The PDK used here is IHP SG13G2 with a modified .lib file: the timing, capacitance and power values were changed, while the .lef, .gds and wire RC files are unchanged. All results below are for the modified .lib, and differ from what the original PDK gives.

**config.mk**
```make
export PLATFORM = ihp-sg13g2
export DESIGN_NAME = line_sched_flat
export DESIGN_NICKNAME = d
export VERILOG_FILES = /design/src/rtl/line_sched_if.sv /design/src/rtl/line_sched.sv /design/src/flat_wrapper.sv
export SDC_FILE = /design/constraint.sdc
export NUM_CORES = 1
export LEC_CHECK = 0
export BUFFER_PORTS_ARGS = -buffer_cell sg13g2_buf_4
export CORE_AREA = 22 22 143 146
export CTS_CLUSTER_SIZE = 6
export DETAILED_ROUTE_END_ITERATION = 8
export DIE_AREA = 0 0 165 168
export HOLD_SLACK_MARGIN = 0.05
export LIB_FILES = /design/modified/sg13g2_stdcell_typ_1p20V_25C.lib
export PLACE_DENSITY = 0.91
export SYNTH_ARGS = -nofsm -noshare
export SYNTH_HDL_FRONTEND = slang
export SYNTH_SLANG_ARGS = --single-unit
```
**constraint.sdc**
```tcl
create_clock -name clk -period 2.55 [get_ports clk]
set_clock_uncertainty 0.1 [all_clocks]
set_input_delay 0.1275 -clock clk [delete_from_list [all_inputs] [get_ports clk]]
set_output_delay 0.1275 -clock clk [all_outputs]
set_load 0.05 [all_outputs]
```
**src/rtl/line_sched_if.sv**
```systemverilog
// Requester and line-engine signal bundle for line_sched.
// The scheduler sits on the slave modport; requesters and the engine model sit on master.
interface line_sched_if #(
    parameter int NREQ = 4
);
    logic [NREQ-1:0]   req_valid;
    logic [8*NREQ-1:0] req_stax;
    logic [8*NREQ-1:0] req_stay;
    logic [8*NREQ-1:0] req_endx;
    logic [8*NREQ-1:0] req_endy;
    logic [NREQ-1:0]   req_ready;
    logic [NREQ-1:0]   req_done;
    logic              ld_go;
    logic              ld_busy;
    logic [7:0]        ld_stax;
    logic [7:0]        ld_stay;
    logic [7:0]        ld_endx;
    logic [7:0]        ld_endy;

    modport slave (
        input  req_valid, req_stax, req_stay, req_endx, req_endy, ld_busy,
        output req_ready, req_done, ld_go, ld_stax, ld_stay, ld_endx, ld_endy
    );

    modport master (
        output req_valid, req_stax, req_stay, req_endx, req_endy, ld_busy,
        input  req_ready, req_done, ld_go, ld_stax, ld_stay, ld_endx, ld_endy
    );
endinterface

```
**src/rtl/line_sched.sv**
```systemverilog
// Round-robin scheduler sharing one line-drawing engine between NREQ requesters,
// with a start/draw watchdog.
//   state     | meaning
//   IDLE      | waiting for a valid request while the engine is idle
//   LAUNCH    | ld_go pulse, segment latched
//   WAIT_BUSY | waiting for the engine to raise busy
//   DRAW      | engine drawing, waiting for busy to fall
//   FIN       | completion pulse to the owner
module line_sched #(
    parameter int NREQ     = 4,
    parameter int IDW      = 2,
    parameter int START_TO = 4,
    parameter int DRAW_TO  = 600
) (
    input  logic            clk,
    input  logic            rst_n,
    line_sched_if.slave     bus,
    input  logic            clr_err_i,
    output logic            active_o,
    output logic [IDW-1:0]  grant_id_o,
    output logic            timeout_err_o
);
    localparam int             CW        = 10;
    localparam logic [CW-1:0]  START_LIM = CW'(START_TO - 1);
    localparam logic [CW-1:0]  DRAW_LIM  = CW'(DRAW_TO - 1);
    localparam logic [IDW:0]   NREQ_W    = (IDW+1)'(NREQ);

    typedef enum logic [2:0] {IDLE, LAUNCH, WAIT_BUSY, DRAW, FIN} state_t;

    state_t          state_q, state_d;
    logic [CW-1:0]   cnt_q, cnt_d, cnt_inc;
    logic [IDW-1:0]  grant_q, grant_d;
    logic [7:0]      stax_q, stax_d, stay_q, stay_d, endx_q, endx_d, endy_q, endy_d;
    logic            err_q, err_d;
    logic            timeout_c;
    logic            found_c;
    logic            grant_c;
    logic [IDW-1:0]  win_c;
    logic [IDW:0]    cand_c;

    // Search upward from the last grant, wrapping at NREQ.
    always_comb begin
        found_c = 1'b0;
        win_c   = grant_q;
        cand_c  = '0;
        for (int k = 1; k <= NREQ; k++) begin
            cand_c = {1'b0, grant_q} + (IDW+1)'(k);
            if (cand_c >= NREQ_W) cand_c = cand_c - NREQ_W;
            if (!found_c && bus.req_valid[cand_c[IDW-1:0]]) begin
                found_c = 1'b1;
                win_c   = cand_c[IDW-1:0];
            end
        end
    end

    // The engine has no reset, so a still-busy engine blocks any new grant.
    assign grant_c = (state_q == IDLE) && found_c && !bus.ld_busy && rst_n;
    assign cnt_inc = (cnt_q == '1) ? cnt_q : cnt_q + CW'(1);

    always_comb begin
        state_d   = state_q;
        cnt_d     = cnt_q;
        grant_d   = grant_q;
        stax_d    = stax_q;
        stay_d    = stay_q;
        endx_d    = endx_q;
        endy_d    = endy_q;
        timeout_c = 1'b0;
        case (state_q)
            IDLE: begin
                if (grant_c) begin
                    grant_d = win_c;
                    stax_d  = bus.req_stax[8*win_c +: 8];
                    stay_d  = bus.req_stay[8*win_c +: 8];
                    endx_d  = bus.req_endx[8*win_c +: 8];
                    endy_d  = bus.req_endy[8*win_c +: 8];
                    state_d = LAUNCH;
                end
            end
            LAUNCH: begin
                cnt_d   = '0;
                state_d = WAIT_BUSY;
            end
            WAIT_BUSY: begin
                if (bus.ld_busy) begin
                    cnt_d   = '0;
                    state_d = DRAW;
                end else if (cnt_q >= START_LIM) begin
                    timeout_c = 1'b1;
                    state_d   = FIN;
                end else begin
                    cnt_d = cnt_inc;
                end
            end
            DRAW: begin
                if (!bus.ld_busy) begin
                    state_d = FIN;
                end else if (cnt_q >= DRAW_LIM) begin
                    timeout_c = 1'b1;
                    state_d   = FIN;
                end else begin
                    cnt_d = cnt_inc;
                end
            end
            FIN:     state_d = IDLE;
            default: state_d = IDLE;
        endcase
    end

    // A timeout in the same cycle as clr_err keeps the flag set.
    assign err_d = timeout_c ? 1'b1 : (clr_err_i ? 1'b0 : err_q);

    always_ff @(posedge clk or negedge rst_n) begin
        if (!rst_n) begin
            state_q <= IDLE;
            cnt_q   <= '0;
            grant_q <= IDW'(NREQ - 1);
            stax_q  <= '0;
            stay_q  <= '0;
            endx_q  <= '0;
            endy_q  <= '0;
            err_q   <= 1'b0;
        end else begin
            state_q <= state_d;
            cnt_q   <= cnt_d;
            grant_q <= grant_d;
            stax_q  <= stax_d;
            stay_q  <= stay_d;
            endx_q  <= endx_d;
            endy_q  <= endy_d;
            err_q   <= err_d;
        end
    end

    assign bus.req_ready  = grant_c ? (NREQ'(1) << win_c) : '0;
    assign bus.req_done   = (state_q == FIN) ? (NREQ'(1) << grant_q) : '0;
    assign bus.ld_go      = (state_q == LAUNCH);
    assign bus.ld_stax    = stax_q;
    assign bus.ld_stay    = stay_q;
    assign bus.ld_endx    = endx_q;
    assign bus.ld_endy    = endy_q;
    assign active_o       = (state_q != IDLE);
    assign grant_id_o     = grant_q;
    assign timeout_err_o  = err_q;
endmodule
```
**src/flat_wrapper.sv**
```systemverilog
// flat-port wrapper written by rule: the top's interface ports become plain ports
module line_sched_flat 
#(
    parameter int NREQ     = 4,
    parameter int IDW      = 2,
    parameter int START_TO = 4,
    parameter int DRAW_TO  = 600
)
  (clk, rst_n, clr_err_i, active_o, grant_id_o, timeout_err_o, bus_req_valid, bus_req_stax, bus_req_stay, bus_req_endx, bus_req_endy, bus_ld_busy, bus_req_ready, bus_req_done, bus_ld_go, bus_ld_stax, bus_ld_stay, bus_ld_endx, bus_ld_endy);
  line_sched_if #(.NREQ(NREQ)) bus_i ();
  input  logic clk;
  input  logic rst_n;
  input  logic clr_err_i;
  output logic active_o;
  output logic [IDW-1:0] grant_id_o;
  output logic timeout_err_o;
  input wire logic [$bits(bus_i.req_valid)-1:0] bus_req_valid;
  input wire logic [$bits(bus_i.req_stax)-1:0] bus_req_stax;
  input wire logic [$bits(bus_i.req_stay)-1:0] bus_req_stay;
  input wire logic [$bits(bus_i.req_endx)-1:0] bus_req_endx;
  input wire logic [$bits(bus_i.req_endy)-1:0] bus_req_endy;
  input wire logic [$bits(bus_i.ld_busy)-1:0] bus_ld_busy;
  output wire logic [$bits(bus_i.req_ready)-1:0] bus_req_ready;
  output wire logic [$bits(bus_i.req_done)-1:0] bus_req_done;
  output wire logic [$bits(bus_i.ld_go)-1:0] bus_ld_go;
  output wire logic [$bits(bus_i.ld_stax)-1:0] bus_ld_stax;
  output wire logic [$bits(bus_i.ld_stay)-1:0] bus_ld_stay;
  output wire logic [$bits(bus_i.ld_endx)-1:0] bus_ld_endx;
  output wire logic [$bits(bus_i.ld_endy)-1:0] bus_ld_endy;
  assign bus_i.req_valid = bus_req_valid;
  assign bus_i.req_stax = bus_req_stax;
  assign bus_i.req_stay = bus_req_stay;
  assign bus_i.req_endx = bus_req_endx;
  assign bus_i.req_endy = bus_req_endy;
  assign bus_i.ld_busy = bus_ld_busy;
  assign bus_req_ready = bus_i.req_ready;
  assign bus_req_done = bus_i.req_done;
  assign bus_ld_go = bus_i.ld_go;
  assign bus_ld_stax = bus_i.ld_stax;
  assign bus_ld_stay = bus_i.ld_stay;
  assign bus_ld_endx = bus_i.ld_endx;
  assign bus_ld_endy = bus_i.ld_endy;
  line_sched #(.NREQ(NREQ), .IDW(IDW), .START_TO(START_TO), .DRAW_TO(DRAW_TO)) u_core (.clk(clk), .rst_n(rst_n), .bus(bus_i), .clr_err_i(clr_err_i), .active_o(active_o), .grant_id_o(grant_id_o), .timeout_err_o(timeout_err_o));
endmodule
```
**ihp-sg13g2_excerpts/config.mk**
```make
# Some lines of ihp-sg13g2/config.mk
# A value set with ?= is a default, which the design's own settings replace.
export DONT_USE_CELLS += \
sg13g2_lgcp_1 \
sg13g2_sighold \
sg13g2_slgcp_1 \
sg13g2_dfrbp_2
export IO_PLACER_V ?= Metal2
export IO_PLACER_H ?= Metal3
export MIN_ROUTING_LAYER    ?= Metal2
export MAX_ROUTING_LAYER    ?= Metal5
```
**ihp-sg13g2_excerpts/tech.lef**
```lef
# Some lines of ihp-sg13g2/lef/sg13g2_tech.lef
LAYER Metal2
  TYPE ROUTING ;
  DIRECTION VERTICAL ;
  PITCH 0.48 ;
  WIDTH 0.20 ;
END Metal2
LAYER Metal3
  TYPE ROUTING ;
  DIRECTION HORIZONTAL ;
  PITCH 0.42 ;
  WIDTH 0.20 ;
END Metal3
LAYER Metal4
  TYPE ROUTING ;
  DIRECTION VERTICAL ;
  PITCH 0.48 ;
  WIDTH 0.20 ;
END Metal4
LAYER Metal5
  TYPE ROUTING ;
  DIRECTION HORIZONTAL ;
  PITCH 0.42 ;
  WIDTH 0.20 ;
END Metal5
# Some lines of ihp-sg13g2/lef/sg13g2_stdcell.lef
SITE CoreSite
  CLASS CORE ;
  SIZE 0.48 BY 3.78 ;
END CoreSite
```
**ihp-sg13g2_excerpts/setRC.tcl**
```tcl
# Some lines of ihp-sg13g2/setRC.tcl
# kohm/um and pF/um, for estimates until the routed wires are extracted.
set_layer_rc -layer Metal2 -resistance 2.53519E-03 -capacitance 1.69121E-04
set_layer_rc -layer Metal3 -resistance 1.54329E-03 -capacitance 1.82832E-04
set_layer_rc -layer Metal4 -resistance 6.31424E-04 -capacitance 1.66454E-04
set_layer_rc -layer Metal5 -resistance 6.84051E-04 -capacitance 8.57431E-05
set_wire_rc -signal -resistance 2.07259E-03 -capacitance 1.73072E-04
set_wire_rc -clock -resistance 2.48603E-03 -capacitance 1.44812E-04
```
**ihp-sg13g2_excerpts/modified/cells.lib**
```liberty
/* modified .lib: these are not the original PDK's values */
/* Excerpt of the modified library that the flow read. It holds, for a selection of cell families,
   the type with the most instances after synthesis of the first run. It also covers part of the
   worst setup path after layout of the first run. Delay tables are given for some arcs of that
   path, cut to the rows and columns near its slews and loads. Of an arc's conditions, only those
   that set its delay on the path are kept. Further tables are examples, with their first few index
   points only. Other cells, attributes and tables are omitted. */
/* /design/modified/sg13g2_stdcell_typ_1p20V_25C.lib (modified) */
library (sg13g2_stdcell_typ_1p20V_25C) {
  delay_model : table_lookup;
  capacitive_load_unit (1,pf);
  leakage_power_unit : "1pW";
  time_unit : "1ns";
  voltage_unit : "1V";
  nom_voltage : 1.2;
  power_lut_template (POWER_7x7ds1) {
    variable_1 : input_transition_time;
    variable_2 : total_output_net_capacitance;
  }
  lu_table_template (TIMING_DELAY_7x7ds1) {
    variable_1 : input_net_transition;
    variable_2 : total_output_net_capacitance;
  }
  power_lut_template (passive_POWER_7x1ds1) {
    variable_1 : input_transition_time;
  }
  cell (sg13g2_a21oi_1) {
    area : 9.072;
    cell_leakage_power : 130.504;
    pin (Y) {
      direction : "output";
      function : "!((A1*A2)+B1)";
      max_capacitance : 0.3;
    }
    pin (A1) {
      direction : "input";
      capacitance : 0.00235086;
      rise_capacitance : 0.00232902;
      fall_capacitance : 0.0023727;
    }
    pin (A2) {
      direction : "input";
      capacitance : 0.0023786;
      rise_capacitance : 0.00241474;
      fall_capacitance : 0.00234246;
    }
    pin (B1) {
      direction : "input";
      capacitance : 0.00224507;
      rise_capacitance : 0.00230006;
      fall_capacitance : 0.00219008;
    }
  }
  cell (sg13g2_a221oi_1) {
    area : 14.5152;
    pin (Y) {
      direction : "output";
      function : "!((A1*A2)+(B1*B2)+C1)";
      max_capacitance : 0.3;
      timing () {
        related_pin : "B2";
        timing_sense : negative_unate;
        timing_type : combinational;
        when : "(A1 * !A2 * B1 * !C1)";
        cell_rise (TIMING_DELAY_7x7ds1) {
          index_1 ("0.0966, 0.174");
          index_2 ("0.001, 0.0234");
          values ( \
            "0.2044, 0.506385", \
            "0.236233, 0.546512" \
          );
        }
      }
    }
    pin (A1) {
      direction : "input";
      capacitance : 0.00231391;
      rise_capacitance : 0.00229417;
      fall_capacitance : 0.00233364;
    }
    pin (A2) {
      direction : "input";
      capacitance : 0.00234193;
      rise_capacitance : 0.00237959;
      fall_capacitance : 0.00230427;
    }
    pin (B1) {
      direction : "input";
      capacitance : 0.00228113;
      rise_capacitance : 0.00227464;
      fall_capacitance : 0.00228762;
    }
    pin (B2) {
      direction : "input";
      capacitance : 0.00235606;
      rise_capacitance : 0.00240649;
      fall_capacitance : 0.00230563;
    }
    pin (C1) {
      direction : "input";
      capacitance : 0.0022276;
      rise_capacitance : 0.00228803;
      fall_capacitance : 0.00216718;
    }
  }
  cell (sg13g2_and3_1) {
    area : 12.7008;
    cell_leakage_power : 178.928;
    pin (X) {
      direction : "output";
      function : "(A*B*C)";
      max_capacitance : 0.3;
      internal_power () {
        related_pin : "C";
        rise_power (POWER_7x7ds1) {
          index_1 ("0.0186, 0.0966");
          index_2 ("0.001, 0.0234");
          values ( \
            "0.00828307, 0.00857933", \
            "0.00810384, 0.00840172" \
          );
        }
      }
    }
    pin (A) {
      direction : "input";
      capacitance : 0.0019525;
      rise_capacitance : 0.00194702;
      fall_capacitance : 0.00195798;
    }
    pin (B) {
      direction : "input";
      capacitance : 0.0019361;
      rise_capacitance : 0.00196853;
      fall_capacitance : 0.00190366;
    }
    pin (C) {
      direction : "input";
      capacitance : 0.00194231;
      rise_capacitance : 0.00198399;
      fall_capacitance : 0.00190063;
    }
  }
  cell (sg13g2_and3_2) {
    area : 12.7008;
    pin (X) {
      direction : "output";
      function : "(A*B*C)";
      max_capacitance : 0.6;
      timing () {
        related_pin : "C";
        timing_sense : positive_unate;
        timing_type : combinational;
        cell_rise (TIMING_DELAY_7x7ds1) {
          index_1 ("0.0186, 0.0966, 0.174, 0.3294");
          index_2 ("0.001, 0.0468, 0.078");
          values ( \
            "0.247522, 0.423564, 0.51303", \
            "0.306965, 0.483556, 0.573741", \
            "0.352274, 0.531325, 0.621671", \
            "0.423797, 0.609591, 0.700785" \
          );
        }
      }
    }
    pin (A) {
      direction : "input";
      capacitance : 0.00196693;
      rise_capacitance : 0.00196406;
      fall_capacitance : 0.00196981;
    }
    pin (B) {
      direction : "input";
      capacitance : 0.00194345;
      rise_capacitance : 0.00197954;
      fall_capacitance : 0.00190736;
    }
    pin (C) {
      direction : "input";
      capacitance : 0.00194644;
      rise_capacitance : 0.00199119;
      fall_capacitance : 0.00190168;
    }
  }
  cell (sg13g2_buf_2) {
    area : 9.072;
    cell_leakage_power : 352.197;
    pin (X) {
      direction : "output";
      function : "A";
      max_capacitance : 0.6;
      timing () {
        related_pin : "A";
        timing_sense : positive_unate;
        timing_type : combinational;
        cell_rise (TIMING_DELAY_7x7ds1) {
          index_1 ("0.0186, 0.0966, 0.174");
          index_2 ("0.001, 0.0468");
          values ( \
            "0.105408, 0.23726", \
            "0.175796, 0.309679", \
            "0.221338, 0.358007" \
          );
        }
      }
    }
    pin (A) {
      direction : "input";
      capacitance : 0.00191206;
      rise_capacitance : 0.00194399;
      fall_capacitance : 0.00188013;
    }
  }
  cell (sg13g2_dfrbpq_1) {
    area : 48.9888;
    cell_leakage_power : 587.093;
    pin (Q) {
      direction : "output";
      function : "IQ";
      max_capacitance : 0.3;
      timing () {
        related_pin : "CLK";
        timing_sense : non_unate;
        timing_type : rising_edge;
        cell_rise (TIMING_DELAY_7x7ds1) {
          index_1 ("0.0186, 0.0966, 0.174");
          index_2 ("0.001, 0.0234, 0.039");
          values ( \
            "0.168817, 0.23928, 0.286062", \
            "0.209394, 0.280478, 0.327385", \
            "0.237116, 0.30807, 0.354965" \
          );
        }
      }
    }
    pin (CLK) {
      direction : "input";
      capacitance : 0.00232653;
      rise_capacitance : 0.00249425;
      fall_capacitance : 0.00213085;
      internal_power () {
        rise_power (passive_POWER_7x1ds1) {
          index_1 ("0.0186, 0.0966");
          values ( \
            "0.0113782, 0.0109803" \
          );
        }
      }
    }
    pin (D) {
      direction : "input";
      capacitance : 0.00119248;
      rise_capacitance : 0.00118401;
      fall_capacitance : 0.00120096;
    }
    pin (RESET_B) {
      direction : "input";
      capacitance : 0.00427279;
      rise_capacitance : 0.00428114;
      fall_capacitance : 0.00426584;
    }
    ff (IQ,IQN) {
      clear : "RESET_B'";
      clocked_on : "CLK";
      next_state : "D";
    }
  }
  cell (sg13g2_inv_1) {
    area : 5.4432;
    cell_leakage_power : 114.666;
    pin (Y) {
      direction : "output";
      function : "!(A)";
      max_capacitance : 0.3;
      timing () {
        related_pin : "A";
        timing_sense : negative_unate;
        timing_type : combinational;
        cell_rise (TIMING_DELAY_7x7ds1) {
          index_1 ("0.0186, 0.0966, 0.174");
          index_2 ("0.001, 0.0234, 0.039");
          values ( \
            "0.0407181, 0.168096, 0.253711", \
            "0.0788701, 0.25221, 0.341237", \
            "0.0979294, 0.318839, 0.418249" \
          );
        }
      }
    }
    pin (A) {
      direction : "input";
      capacitance : 0.00243733;
      rise_capacitance : 0.00248132;
      fall_capacitance : 0.00239335;
    }
  }
  cell (sg13g2_mux2_1) {
    area : 18.144;
    cell_leakage_power : 495.141;
    pin (X) {
      direction : "output";
      function : "(!S*A0)+(S*A1)";
      max_capacitance : 0.3;
      timing () {
        related_pin : "A0";
        timing_sense : positive_unate;
        timing_type : combinational;
        cell_rise (TIMING_DELAY_7x7ds1) {
          index_1 ("0.0186, 0.0966");
          index_2 ("0.001, 0.0234, 0.039");
          values ( \
            "0.0964255, 0.182619, 0.236797", \
            "0.13977, 0.226369, 0.280665" \
          );
        }
      }
    }
    pin (A0) {
      direction : "input";
      capacitance : 0.0025303;
      rise_capacitance : 0.00256894;
      fall_capacitance : 0.00249165;
    }
    pin (A1) {
      direction : "input";
      capacitance : 0.002625;
      rise_capacitance : 0.00266348;
      fall_capacitance : 0.00258651;
    }
    pin (S) {
      direction : "input";
      capacitance : 0.00459578;
      rise_capacitance : 0.0046379;
      fall_capacitance : 0.00455367;
    }
  }
  cell (sg13g2_nand2_1) {
    area : 7.2576;
    cell_leakage_power : 178.74;
    pin (Y) {
      direction : "output";
      function : "!(A*B)";
      max_capacitance : 0.3;
    }
    pin (A) {
      direction : "input";
      capacitance : 0.00294365;
      rise_capacitance : 0.00298619;
      fall_capacitance : 0.0029011;
    }
    pin (B) {
      direction : "input";
      capacitance : 0.00303768;
      rise_capacitance : 0.00315795;
      fall_capacitance : 0.0029174;
    }
  }
  cell (sg13g2_nand3b_1) {
    area : 12.7008;
    pin (Y) {
      direction : "output";
      function : "!(!A_N*B*C)";
      max_capacitance : 0.3;
      timing () {
        related_pin : "A_N";
        timing_sense : positive_unate;
        timing_type : combinational;
        cell_rise (TIMING_DELAY_7x7ds1) {
          index_1 ("0.3294, 0.6408");
          index_2 ("0.001, 0.0234");
          values ( \
            "0.174758, 0.258804", \
            "0.22592, 0.316178" \
          );
        }
      }
    }
    pin (A_N) {
      direction : "input";
      capacitance : 0.00226701;
      rise_capacitance : 0.00229757;
      fall_capacitance : 0.00223644;
    }
    pin (B) {
      direction : "input";
      capacitance : 0.00303255;
      rise_capacitance : 0.00314037;
      fall_capacitance : 0.00292473;
    }
    pin (C) {
      direction : "input";
      capacitance : 0.00304964;
      rise_capacitance : 0.00317337;
      fall_capacitance : 0.0029259;
    }
  }
  cell (sg13g2_nor3_1) {
    area : 9.072;
    cell_leakage_power : 124.56;
    pin (Y) {
      direction : "output";
      function : "!(A+B+C)";
      max_capacitance : 0.3;
      timing () {
        related_pin : "A";
        timing_sense : negative_unate;
        timing_type : combinational;
        cell_rise (TIMING_DELAY_7x7ds1) {
          index_1 ("0.0186, 0.0966, 0.174");
          index_2 ("0.001, 0.0234, 0.039");
          values ( \
            "0.106706, 0.383087, 0.572877", \
            "0.142253, 0.421148, 0.611533", \
            "0.163841, 0.451309, 0.641992" \
          );
        }
      }
    }
    pin (A) {
      direction : "input";
      capacitance : 0.0027701;
      rise_capacitance : 0.00273252;
      fall_capacitance : 0.00280767;
    }
    pin (B) {
      direction : "input";
      capacitance : 0.00278048;
      rise_capacitance : 0.00277164;
      fall_capacitance : 0.00278933;
    }
    pin (C) {
      direction : "input";
      capacitance : 0.00266686;
      rise_capacitance : 0.00273809;
      fall_capacitance : 0.00259563;
    }
  }
  cell (sg13g2_o21ai_1) {
    area : 9.072;
    cell_leakage_power : 229.218;
    pin (Y) {
      direction : "output";
      function : "!((A1+A2)*B1)";
      max_capacitance : 0.3;
      timing () {
        related_pin : "A2";
        timing_sense : negative_unate;
        timing_type : combinational;
        cell_fall (TIMING_DELAY_7x7ds1) {
          index_1 ("0.0186, 0.0966, 0.174, 0.3294");
          index_2 ("0.001, 0.0234, 0.039");
          values ( \
            "0.0574107, 0.195163, 0.288876", \
            "0.0913458, 0.246362, 0.341285", \
            "0.109896, 0.288572, 0.387995", \
            "0.131841, 0.356545, 0.467939" \
          );
        }
      }
      internal_power () {
        related_pin : "B1";
        rise_power (POWER_7x7ds1) {
          index_1 ("0.0186, 0.0966");
          index_2 ("0.001, 0.0234");
          values ( \
            "0.00126008, 0.0016422", \
            "0.00114597, 0.00146658" \
          );
        }
      }
    }
    pin (A1) {
      direction : "input";
      capacitance : 0.00269724;
      rise_capacitance : 0.00277134;
      fall_capacitance : 0.00262314;
    }
    pin (A2) {
      direction : "input";
      capacitance : 0.00267248;
      rise_capacitance : 0.00282203;
      fall_capacitance : 0.00252293;
    }
    pin (B1) {
      direction : "input";
      capacitance : 0.0025677;
      rise_capacitance : 0.0026397;
      fall_capacitance : 0.00249571;
    }
  }
  cell (sg13g2_or2_1) {
    area : 9.072;
    cell_leakage_power : 235.535;
    pin (X) {
      direction : "output";
      function : "(A+B)";
      max_capacitance : 0.3;
      timing () {
        related_pin : "A";
        timing_sense : positive_unate;
        timing_type : combinational;
        cell_rise (TIMING_DELAY_7x7ds1) {
          index_1 ("0.0186, 0.0966, 0.174");
          index_2 ("0.001, 0.0234");
          values ( \
            "0.0817317, 0.177394", \
            "0.135619, 0.232041", \
            "0.170371, 0.268053" \
          );
        }
      }
    }
    pin (A) {
      direction : "input";
      capacitance : 0.00229594;
      rise_capacitance : 0.00228715;
      fall_capacitance : 0.00230472;
    }
    pin (B) {
      direction : "input";
      capacitance : 0.00213632;
      rise_capacitance : 0.00218453;
      fall_capacitance : 0.0020881;
    }
  }
}
```
Results with the modified .lib:
# ---- Cells and area after synthesis of the first run, for the excerpt's cell types
# cell n total_area_um2
set synth_cells_by_type {}
lappend synth_cells_by_type {o21ai_1 75 680.4}
lappend synth_cells_by_type {dfrbpq_1 48 2351.5}
lappend synth_cells_by_type {inv_1 47 255.8}
lappend synth_cells_by_type {nand2_1 43 312.1}
lappend synth_cells_by_type {a21oi_1 40 362.9}
lappend synth_cells_by_type {and3_1 36 457.2}
lappend synth_cells_by_type {a221oi_1 35 508.0}
lappend synth_cells_by_type {nand3b_1 34 431.8}
lappend synth_cells_by_type {buf_2 24 217.7}
lappend synth_cells_by_type {nor3_1 8 72.6}
lappend synth_cells_by_type {or2_1 4 36.3}
lappend synth_cells_by_type {mux2_1 1 18.1}
lappend synth_cells_by_type {{types not in the excerpt (20)} 142 1679.9}
lappend synth_cells_by_type {{all cells} 537 7384.4}

# ---- Slew, load and delay along the final worst setup path of the first run
# Loads are pin plus wire capacitance. Wire resistance can move a delay away from a plain table lookup.
dict set report layout_path_start {
  path_kind {register to register}
  launch_clk_at_ns 0.4634
}
# cell pins edges input_wire_delay_ns input_transition_ns output_load_pF cell_delay_ns
set layout_path_arcs {}
lappend layout_path_arcs {dfrbpq_1 {CLK to Q} {rise to rise} 0.0000 0.0911 0.0343 0.3101}
lappend layout_path_arcs {a21o_1 {A2 to X} {rise to rise} 0.0004 0.1558 0.0172 0.2824}
lappend layout_path_arcs {and3_2 {C to X} {rise to rise} 0.0002 0.1236 0.0212 0.4007}
lappend layout_path_arcs {buf_2 {A to X} {rise to rise} 0.0006 0.1357 0.0319 0.2896}
lappend layout_path_arcs {buf_2 {A to X} {rise to rise} 0.0010 0.1436 0.0307 0.2911}
lappend layout_path_arcs {o21ai_1 {A2 to Y} {rise to fall} 0.0002 0.1394 0.0043 0.1265}
lappend layout_path_arcs {a221oi_1 {B2 to Y} {fall to rise} 0.0000 0.1036 0.0145 0.3894}
lappend layout_path_arcs {nand3b_1 {A_N to Y} {rise to rise} 0.0004 0.3607 0.0096 0.2123}
dict set report layout_path_end {
  t_arrival_ns 2.7682
  required_time_ns 2.7701
  slack_ns 0.0018
}

Results with the modified .lib:
==> summary.txt, run 1 <==
tap cells -> 0
vias per cell -> 7.34
Hold Path Class -> in2reg
highest clock rate -> 392 MHz
clock sink total -> 48
GRT Total Usage -> 0.145
root buf cell -> buf_4
Metal3 WL -> 12.2 mm
Worst EP arrival -> 2.77 ns
largest net degree at the start of global routing -> 9
status -> finished, final reports clean
Port-buffer cells -> 180
Final period util -> 0.999
Syn-to-layout area delta -> 54.2%
vias -> 6148
critical path required time -> 2.77 ns
total number of yosys warnings -> 1
Area after DPL -> 9750 um2
CP startpoint kind -> register
Metal4 WL post-DR -> 5.59 mm
Initial DRC Count -> 826
Synth Flop Type -> dfrbpq_1
initial core utilization -> 0.507
Ports -> 181
sequential area share after synthesis -> 0.318
most common cell in the synthesized netlist -> o21ai_1
Syn Nets -> 673
leak pwr -> 590 nW
CTS Buf Count -> 9
Fillers -> 478
final antenna-violating net count -> 0
Max-slew headroom -> 0.652
Die Width -> 165 um
Slew Viols, Final -> 0
clk slew on worst S/H paths -> 0.09 ns
maximum buffer depth of the clock tree -> 2
Sequential Area -> 2350 um2
max cap viols -> 0
CTS HTree Levels -> 3
most frequent CP cell -> buf_2
Max VDD drop -> 8.71 mV
Buf/Inv on CP -> 2
CP Capture Type -> register
WS Path Type -> reg2reg
largest cells by area after synthesis -> dfrbpq_1 32%, o21ai_1 9.2%, a221oi_1 6.9%
crit path max-delay cell type -> and3_2
First-pass DRT Iterations -> 5
first-pass GRT wire length -> 43.7 mm
Layout Nets -> 976
Final setup violation count -> 0
detailed placer's ending HPWL -> 19.0 mm
Syn Area/Cell -> 13.8 um2
routability cong. -> 0.654
RSZ-0062 raised after global routing -> yes
DR WL/cell -> 36.7 um
core area -> 14600 um2
Finished Cell Area -> 11400 um2
initial antenna violation count -> 0
# DRC -> 0
Netlist cell types -> 32
CP Cell Sequence -> a21o_1 -> and3_2 -> buf_2 -> buf_2 -> o21ai_1 -> a221oi_1 -> nand3b_1
PwrDens -> 361 nW/um2
Tightest Pin Transition -> 0.872 ns
list of most frequent post-synthesis cells -> 75 x o21ai_1, 48 x dfrbpq_1, 47 x inv_1, 43 x nand2_1, 42 x nand3_1
Fin. Hold Viols -> 0
CP peak stage delay -> 0.40 ns
CTS tree -> done
Total Die Area -> 27700 um2
R2R setup slack -> 0.002 ns
Tot Pwr -> 4.11 mW
footprint of the multi-input gates -> 3880 um2
Metal2 wire length -> 12.9 mm
vias in the first global route -> 5607
Antenna diodes -> 0
WL final -> 30.7 mm
Cells after Synth -> 537
post-synth top area cell -> dfrbpq_1
total gr overflow -> 0
CP delay by family, top -> compound AO/OA/AOI/OAI gates
register bit total from synthesis -> 48
min cycle time layout -> 2.55 ns
post-synth top area share -> 0.318
synthesized cell area -> 7380 um2
Max FO, Critical Path -> 8
number of max-fanout violations in the final report -> 0
Clk Latency, worst-skew pair -> 0.46 ns
Die Y-Extent -> 168 um
# rows -> 32
ratio of cells with drive above 1 in the final layout -> 0.266
==> power breakdown <==
part	total, mW	internal (mW)	switching [mW]
Sequential	1.57	1.42	0.148
Clock	0.302	0.138	0.164
Combinational	2.24	0.885	1.36
Total	4.11	2.44	1.67
==> path summary, 6_finish.rpt <==
| check | from | endpoint | cells past startpoint |
|---|---|---|---|
| min in group asynchronous | rst_n | u_core.bus.ld_endx[1] | 2 |
| max | u_core.grant_id_o[1] | u_core.bus.ld_endx[1] | 7 |
| min reg2reg | u_core.bus.ld_endy[2] | u_core.bus.ld_endy[2] | 2 |
| max in group asynchronous | rst_n | u_core.cnt_q[1] | 5 |
| max reg2reg | u_core.grant_id_o[1] | u_core.bus.ld_endx[1] | 7 |
| min | bus_req_stax[22] | u_core.bus.ld_stax[6] | 5 |
==> stage by stage <==
step	instances	utilization	setup slack [ns]	setup TNS, ns	hold WS, ns
3_3_place_gp	738	0.669	0.300	0	0.251
5_1_grt	838	0.781	-0.0509	-0.151	0.0774
4_1_cts	829	0.771	0.0414	0	0.0507
3_5_place_dp	738	0.669	0.154	0	0.257
2_1_floorplan	537	-	0.220	0	0.132
6_report	838	0.781	0.00181	0	0.0862
==> per-layer routing <==
layer   up-vias  GRT usage  share of wire
Metal2     2866      0.364           0.42
Metal3      707      0.196           0.40
Metal5        -          0         0.0018
Metal4       18     0.0438           0.18
Metal1     2557          -              -
==> worst reg2reg max path, delay by kind of cell (launching register included) <==
family	cells	stage delay, ns
AND/OR/NAND/NOR	2	0.61
AO/OA/AOI/OAI	3	0.80
buffers and inverters	2	0.58
flip-flops	1	0.31
==> area by class of cell <==
type	instances	area share
inverter	48	0.0233
multi-input combinational	375	0.341
timing repair buffer	358	0.417
sequential	48	0.207
clock buffer	9	0.0115
==> what timing repair did <==
action                                 CTS  global route
endpoints found under the hold margin   35             1
gates resized for setup                  5            19
hold buffers                            81             1
pin swaps                                2             7
setup endpoints to repair                4            34
setup buffers                            1             8
==> kinds of logic after synthesis <==
kind of cell	Yosys count	share of synthesized area
mux	1	0.00246
flops	48	0.318
compound gates	161	0.227
simple gates	213	0.295
buf+inv	114	0.156
==> flip-flops by register name, indices dropped and copies added (netlist names) <==
| name | flops |
|---|---|
| u_core.bus.ld_endx | 8 |
| u_core.bus.ld_endy | 8 |
| u_core.bus.ld_stax | 8 |
| u_core.bus.ld_stay | 8 |
| u_core.cnt_q | 10 |
| u_core.grant_id_o | 2 |
| u_core.state_q | 3 |
| u_core.timeout_err_o | 1 |
==> placed cells by master (no fill, tap or decap), drive strengths merged <==
cell,n
a21o,5
a21oi,40
a221oi,35
a22oi,6
and2,4
and3,36
and4,1
buf,285
dfrbpq,48
dlygate4sd3,82
inv,48
mux2,1
nand2,44
nand2b,9
nand3,42
nand3b,34
nand4,8
nor2,10
nor2b,5
nor3,8
nor4,4
o21ai,75
or2,4
or3,2
or4,2
No activity file was read; power rests on OpenSTA's default activity.
==> inputs of run 2 (changes only) <==
--- a/config.mk
+++ b/config.mk
@@ -5,14 +5,15 @@
 export SDC_FILE = /design/constraint.sdc
 export NUM_CORES = 1
 export LEC_CHECK = 0
+export ABC_AREA = 1
 export BUFFER_PORTS_ARGS = -buffer_cell sg13g2_buf_4
-export CORE_AREA = 22 22 143 146
+export CORE_AREA = 22 22 139 142
 export CTS_CLUSTER_SIZE = 6
 export DETAILED_ROUTE_END_ITERATION = 8
-export DIE_AREA = 0 0 165 168
+export DIE_AREA = 0 0 161 164
 export HOLD_SLACK_MARGIN = 0.05
 export LIB_FILES = /design/modified/sg13g2_stdcell_typ_1p20V_25C.lib
-export PLACE_DENSITY = 0.91
+export PLACE_DENSITY = 0.9
 export SYNTH_ARGS = -nofsm -noshare
 export SYNTH_HDL_FRONTEND = slang
 export SYNTH_SLANG_ARGS = --single-unit
Results with the modified .lib:
==> run 2 against run 1 <==
  * The run now ends with setup timing unresolved
  * Cell count rose by 11%
  * Flip-flop and latch count is the same
  * Worst hold slack improved by 0.011 ns
  * Synthesized cell count grew 1.5%
  * Final area is 11% higher
  * Highest routed layer unchanged
==> summary.txt, run 2 <==
final antenna-violating net count -> 0 (unchanged)
max cap viols -> 0 (unchanged)
min cycle time layout -> 3.28 ns (was 2.55 ns)
origin of the worst setup path -> u_core.grant_id_o[0] (was u_core.grant_id_o[1])
WL final -> 41.7 mm (was 30.7 mm)
RR Startpoint -> u_core.grant_id_o[0] (was u_core.grant_id_o[1])
Final Core Density -> 0.925 (was 0.781)
critical path required time -> 2.83 ns (was 2.77 ns)
# DRC -> 0 (unchanged)
Synth Flop Type -> dfrbpq_1 (unchanged)
Syn-to-layout area delta -> 88.6% (was 54.2%)
routability cong. -> 0.658 (was 0.654)
number of max-fanout violations in the final report -> 0 (unchanged)
CP startpoint kind -> register (unchanged)
Worst Hold Launch -> bus_req_stax[21] (was bus_req_stax[22])
CTS tree -> done (unchanged)
failing checks -> setup timing
setup ws final -> -0.735 ns (was 0.00181 ns)
Worst EP arrival -> 3.56 ns (was 2.77 ns)
Ports -> 181 (unchanged)
total negative slack -> -21.78 ns (was 0 ns)
core area -> 13700 um2 (was 14600 um2)
Antenna diodes -> 0 (unchanged)
list of most frequent post-synthesis cells -> 135 x nand3_1, 55 x o21ai_1, 51 x inv_1, 48 x dfrbpq_1 (was 75 x o21ai_1, 48 x dfrbpq_1, 47 x inv_1, 43 x nand2_1, 42 x nand3_1)
Initial DRC Count -> 1157 (was 826)
WS Path Type -> reg2reg (unchanged)
first-pass GRT wire length -> 50.5 mm (was 43.7 mm)
Die Width -> 161 um (was 165 um)
worst slack at placement -> -0.209 ns (was 0.154 ns)
Fin. Hold Viols -> 0 (unchanged)
vias per cell -> 7.34 (about the same)
commonest non-fill, non-tap cell in the layout -> buf_4 (unchanged)
Layout Nets -> 1069 (was 976)
largest cells by area after synthesis -> dfrbpq_1 35%, nand3_1 18%, o21ai_1 7.4% (was dfrbpq_1 32%, o21ai_1 9.2%, a221oi_1 6.9%)
post-synth top area share -> 0.351 (was 0.318)
vias -> 6836 (was 6148)
initial core utilization -> 0.490 (was 0.507)
final hold slack -> 0.0972 ns (was 0.0862 ns)
synthesized cell area -> 6700 um2 (was 7380 um2)
Hold Path Class -> in2reg (unchanged)
initial antenna violation count -> 0 (unchanged)
highest clock rate -> 304 MHz (was 392 MHz)
maximum buffer depth of the clock tree -> 2 (unchanged)
Netlist cell types -> 24 (was 32)
largest net degree at the start of global routing -> 9 (unchanged)
CTS Buf Count -> 9 (unchanged)
GRT Total Usage -> 0.178 (was 0.145)
Die Y-Extent -> 164 um (was 168 um)
detailed placer's ending HPWL -> 18.1 mm (was 19.0 mm)
total number of yosys warnings -> 1 (unchanged)
Slew Viols, Final -> 0 (unchanged)
Total Die Area -> 26400 um2 (was 27700 um2)
most common cell in the synthesized netlist -> nand3_1 (was o21ai_1)
max reg flops -> 10 (unchanged)
clock sink total -> 48 (unchanged)
Syn Area/Cell -> 12.3 um2 (was 13.8 um2)
# rows -> 31 (was 32)
Tightest Pin Transition -> 0.584 ns (was 0.872 ns)
Final period util -> 1.29 (was 0.999)
clk slew on worst S/H paths -> 0.14 ns (was 0.09 ns)
DR WL/cell -> 44.7 um (was 36.7 um)
most frequent cells in the layout -> 196 x buf_4, 135 x nand3_1, 116 x dlygate4sd3_1, 63 x buf_1, 55 x o21ai_1 (was 187 x buf_4, 82 x dlygate4sd3_1, 75 x o21ai_1, 73 x buf_1, 48 x dfrbpq_1)
Max-slew headroom -> 0.767 (was 0.652)
tap cells -> 0 (unchanged)
total gr overflow -> 0 (unchanged)
Port-buffer cells -> 180 (unchanged)
ratio of cells with drive above 1 in the final layout -> 0.325 (was 0.266)
register bit total from synthesis -> 48 (unchanged)
CTS HTree Levels -> 3 (unchanged)
vias in the first global route -> 6265 (was 5607)
post-synth top area cell -> dfrbpq_1 (unchanged)
Final setup violation count -> 48 (was 0)
Most flops, register -> u_core.cnt_q (unchanged)
sequential area share after synthesis -> 0.351 (was 0.318)
Max FO, Critical Path -> 7 (was 8)
Cells after Synth -> 545 (was 537)
status -> complete, but fails checks (was finished, final reports clean)
CP Capture Type -> register (unchanged)
Clk Latency, worst-skew pair -> 0.48 ns (was 0.46 ns)
Syn Nets -> 681 (was 673)
RSZ-0062 raised after global routing -> yes (unchanged)
root buf cell -> buf_4 (unchanged)
First-pass DRT Iterations -> 5 (unchanged)
## run 2: layout make-up
type,instances,area [um2]
Clock buffer,9,131
Multi-Input combinational cell,399,3650
Sequential cell,48,2360
Timing Repair Buffer,419,6180
Inverter,56,330
Fill cell,211,1030
## run 2: worst max-delay path: stages, from the launching register on
cell	delay (ns)
dfrbpq_2	0.28
buf_8	0.19
nand2_1	0.09
nand2_2	0.13
nand2_2	0.10
inv_2	0.11
o21ai_1	0.31
xnor2_1	0.27
buf_2	0.32
buf_1	0.43
nand3_1	0.44
nand3_1	0.21
nor2_1	0.09
nor2b_1	0.13
## run 2: cell families after synthesis
| family | after synthesis | share of synthesized area |
|---|---|---|
| xor+xnor | 7 | 0.0152 |
| flops | 48 | 0.351 |
| buf+inv | 98 | 0.122 |
| simple gates | 325 | 0.420 |
| compound gates | 67 | 0.0926 |
## run 2: metal layers
layer	global-route usage	wire, um
Metal5	0.00214	1030
Metal4	0.0698	9330
Metal3	0.250	16300
Metal2	0.422	15000
## run 2: final timing paths
| check | endpoint | slack, ns | cells after the start |
|---|---|---|---|
| max | u_core.bus.ld_endx[2] | -0.73 | 13 |
| min | u_core.bus.ld_stax[5] | 0.1 | 5 |
| max reg2reg | u_core.bus.ld_endx[2] | -0.73 | 13 |
| min reg2reg | u_core.cnt_q[2] | 0.30 | 2 |
| max in group asynchronous | u_core.bus.ld_endy[0] | 0.58 | 4 |
| min in group asynchronous | u_core.bus.ld_stay[0] | 0.34 | 2 |
## run 2: through the flow
stage	instance area (um2)	cells
after floorplan	6710	545
after global placement	9510	773
after detailed placement	9510	773
after CTS	11900	910
after global routing	12600	931
final	12600	931
## run 2: what timing repair did
item	4_1_cts	5_1_grt
pin swaps	8	18
endpoints found under the setup margin	36	50
gates resized for setup	49	88
gates cloned	0	0
setup buffers	12	24
hold buffers	116	0
endpoints found under the hold margin	32	0
Power of run 2 is not shown: default switching activity piles up to over one toggle a cycle in this logic, so the estimate is an artifact.
==> inputs of run 3 (changes only) <==
--- a/config.mk
+++ b/config.mk
@@ -14,6 +14,7 @@
 export HOLD_SLACK_MARGIN = 0.05
 export LIB_FILES = /design/modified/sg13g2_stdcell_typ_1p20V_25C.lib
 export PLACE_DENSITY = 0.9
+export SKIP_LAST_GASP = 1
 export SYNTH_ARGS = -nofsm -noshare
 export SYNTH_HDL_FRONTEND = slang
 export SYNTH_SLANG_ARGS = --single-unit
Results with the modified .lib:
==> run 3 against run 2 <==
  * The flow still finishes with violations (setup timing)
  * Die area stayed put
  * Sequential share of layout area is 0.71 points lower
  * Via count grew 7.0%
==> summary.txt, run 3 (synthesized netlist as in run 2, its figures left out) <==
status -> complete, but fails checks (unchanged)
failing checks -> setup timing (unchanged)
vias per cell -> 7.68 (was 7.34)
vias -> 7313 (was 6836)
CTS HTree Levels -> 3 (unchanged)
clock sink total -> 48 (unchanged)
detailed placer's ending HPWL -> 18.1 mm (unchanged)
Initial DRC Count -> 1245 (was 1157)
# rows -> 31 (unchanged)
Area after DPL -> 9510 um2 (unchanged)
root buf cell -> buf_4 (unchanged)
Ports -> 181 (unchanged)
CP startpoint kind -> register (unchanged)
Layout Nets -> 1090 (was 1069)
R2R setup slack -> -0.95 ns (was -0.73 ns)
maximum buffer depth of the clock tree -> 2 (unchanged)
Finished Cell Area -> 13100 um2 (was 12600 um2)
Worst EP arrival -> 3.73 ns (was 3.56 ns)
Syn-to-layout area delta -> 96.0% (was 88.6%)
Clk Latency, worst-skew pair -> 0.51 ns (was 0.48 ns)
critical path required time -> 2.78 ns (was 2.83 ns)
Max FO, Critical Path -> 8 (was 7)
min cycle time layout -> 3.50 ns (was 3.28 ns)
RSZ-0062 raised after global routing -> yes (unchanged)
CTS tree -> done (unchanged)
WL final -> 44.9 mm (was 41.7 mm)
Metal4 WL post-DR -> 10.1 mm (was 9.33 mm)
first-pass GRT wire length -> 50.6 mm (was 50.5 mm)
Metal3 WL -> 17.8 mm (was 16.3 mm)
# DRC -> 0 (unchanged)
Fin. Hold Viols -> 0 (unchanged)
total gr overflow -> 0 (unchanged)
initial core utilization -> 0.490 (unchanged)
WS Path Type -> reg2reg (unchanged)
Tightest Pin Transition -> 0.568 ns (was 0.584 ns)
origin of the worst setup path -> u_core.grant_id_o[0] (unchanged)
core area -> 13700 um2 (unchanged)
RR Startpoint -> u_core.grant_id_o[0] (unchanged)
ratio of cells with drive above 1 in the final layout -> 0.333 (was 0.325)
final hold slack -> 0.0992 ns (was 0.0972 ns)
Max-slew headroom -> 0.774 (was 0.767)
top layer in use -> Metal5 (unchanged)
worst slack at placement -> -0.209 ns (unchanged)
Metal2 wire length -> 15.9 mm (was 15.0 mm)
max cap viols -> 0 (unchanged)
CP Capture Type -> register (unchanged)
routability cong. -> 0.658 (unchanged)
Slew Viols, Final -> 0 (unchanged)
Port-buffer cells -> 180 (unchanged)
final antenna-violating net count -> 0 (unchanged)
vias in the first global route -> 6254 (was 6265)
GRT Total Usage -> 0.178 (about the same)
initial antenna violation count -> 0 (unchanged)
Antenna diodes -> 0 (unchanged)
tap cells -> 0 (unchanged)
commonest non-fill, non-tap cell in the layout -> buf_4 (unchanged)
DR WL/cell -> 47.2 um (was 44.7 um)
largest net degree at the start of global routing -> 9 (unchanged)
setup ws final -> -0.954 ns (was -0.735 ns)
Most flops, register -> u_core.cnt_q (unchanged)
most frequent cells in the layout -> 190 x buf_4, 135 x nand3_1, 119 x dlygate4sd3_1, 73 x buf_1, 55 x o21ai_1 (was 196 x buf_4, 135 x nand3_1, 116 x dlygate4sd3_1, 63 x buf_1, 55 x o21ai_1)
First-pass DRT Iterations -> 5 (unchanged)
Die Width -> 161 um (unchanged)
clk slew on worst S/H paths -> 0.11 ns (was 0.14 ns)
Total Die Area -> 26400 um2 (unchanged)
Final setup violation count -> 50 (was 48)
Die Y-Extent -> 164 um (unchanged)
Final period util -> 1.37 (was 1.29)
CTS Buf Count -> 9 (unchanged)
Hold Path Class -> in2reg (unchanged)
max reg flops -> 10 (unchanged)
number of max-fanout violations in the final report -> 0 (unchanged)
Worst Hold Launch -> bus_req_stax[0] (was bus_req_stax[21])
highest clock rate -> 285 MHz (was 304 MHz)
## run 3: cell count changes in the layout (fill, tap and decap cells not counted), sizes merged
cell         delta
dlygate4sd3     +3
buf            +18
## run 3: area by class of cell
class	count	area [um2]
sequential	48	2350
timing repair buffer	440	6640
multi-input combinational	399	3670
clock buffer	9	131
inverter	56	332
fill	157	533
## run 3: worst paths after layout
path | end | cells after the start
setup / recovery | u_core.bus.ld_stay[5] | 16
hold / removal | u_core.bus.ld_stax[0] | 5
setup reg to reg | u_core.bus.ld_stay[5] | 16
hold reg to reg | u_core.cnt_q[2] | 2
max in group asynchronous | u_core.bus.ld_endy[0] | 4
min in group asynchronous | u_core.bus.ld_stay[0] | 2
## run 3: repair_timing
action                                  CTS  global route
setup buffers                            12            39
gates resized for setup                  48           120
hold buffers                            116             3
cloned                                    0             0
pin swaps                                 8            47
endpoints found under the setup margin   36            50
hold endpoints to repair                 32             1
## run 3: worst max-delay path, cell delays in order, from the launching register on
cell and delay [ns]:
dfrbpq_2 0.30, buf_8 0.20, nand2_1 0.08, nand2_1 0.18
nand2_2 0.11, buf_1 0.21, buf_1 0.23, nand3_1 0.17
nor2_2 0.12, nor2b_1 0.10, nor2_2 0.22, buf_4 0.36
buf_4 0.31, nand3_1 0.17, nand3_1 0.11, nor2_1 0.11
nor2b_1 0.23
## run 3: per-stage QoR
step	util	cells	TNS, ns
floorplan	-	545	-0.0561
global placement	0.696	773	-0.122
detailed placement	0.696	773	-4.32
CTS	0.868	910	-3.92
global route	0.961	952	-34.28
finish	0.961	952	-31.51
## run 3: routing by layer
layer,up-vias,global-route usage
Metal1,2624,-
Metal2,3313,0.415
Metal3,1210,0.249
Metal4,166,0.0769
Metal5,-,0.00348
Power of run 3 is left out for the same reason.
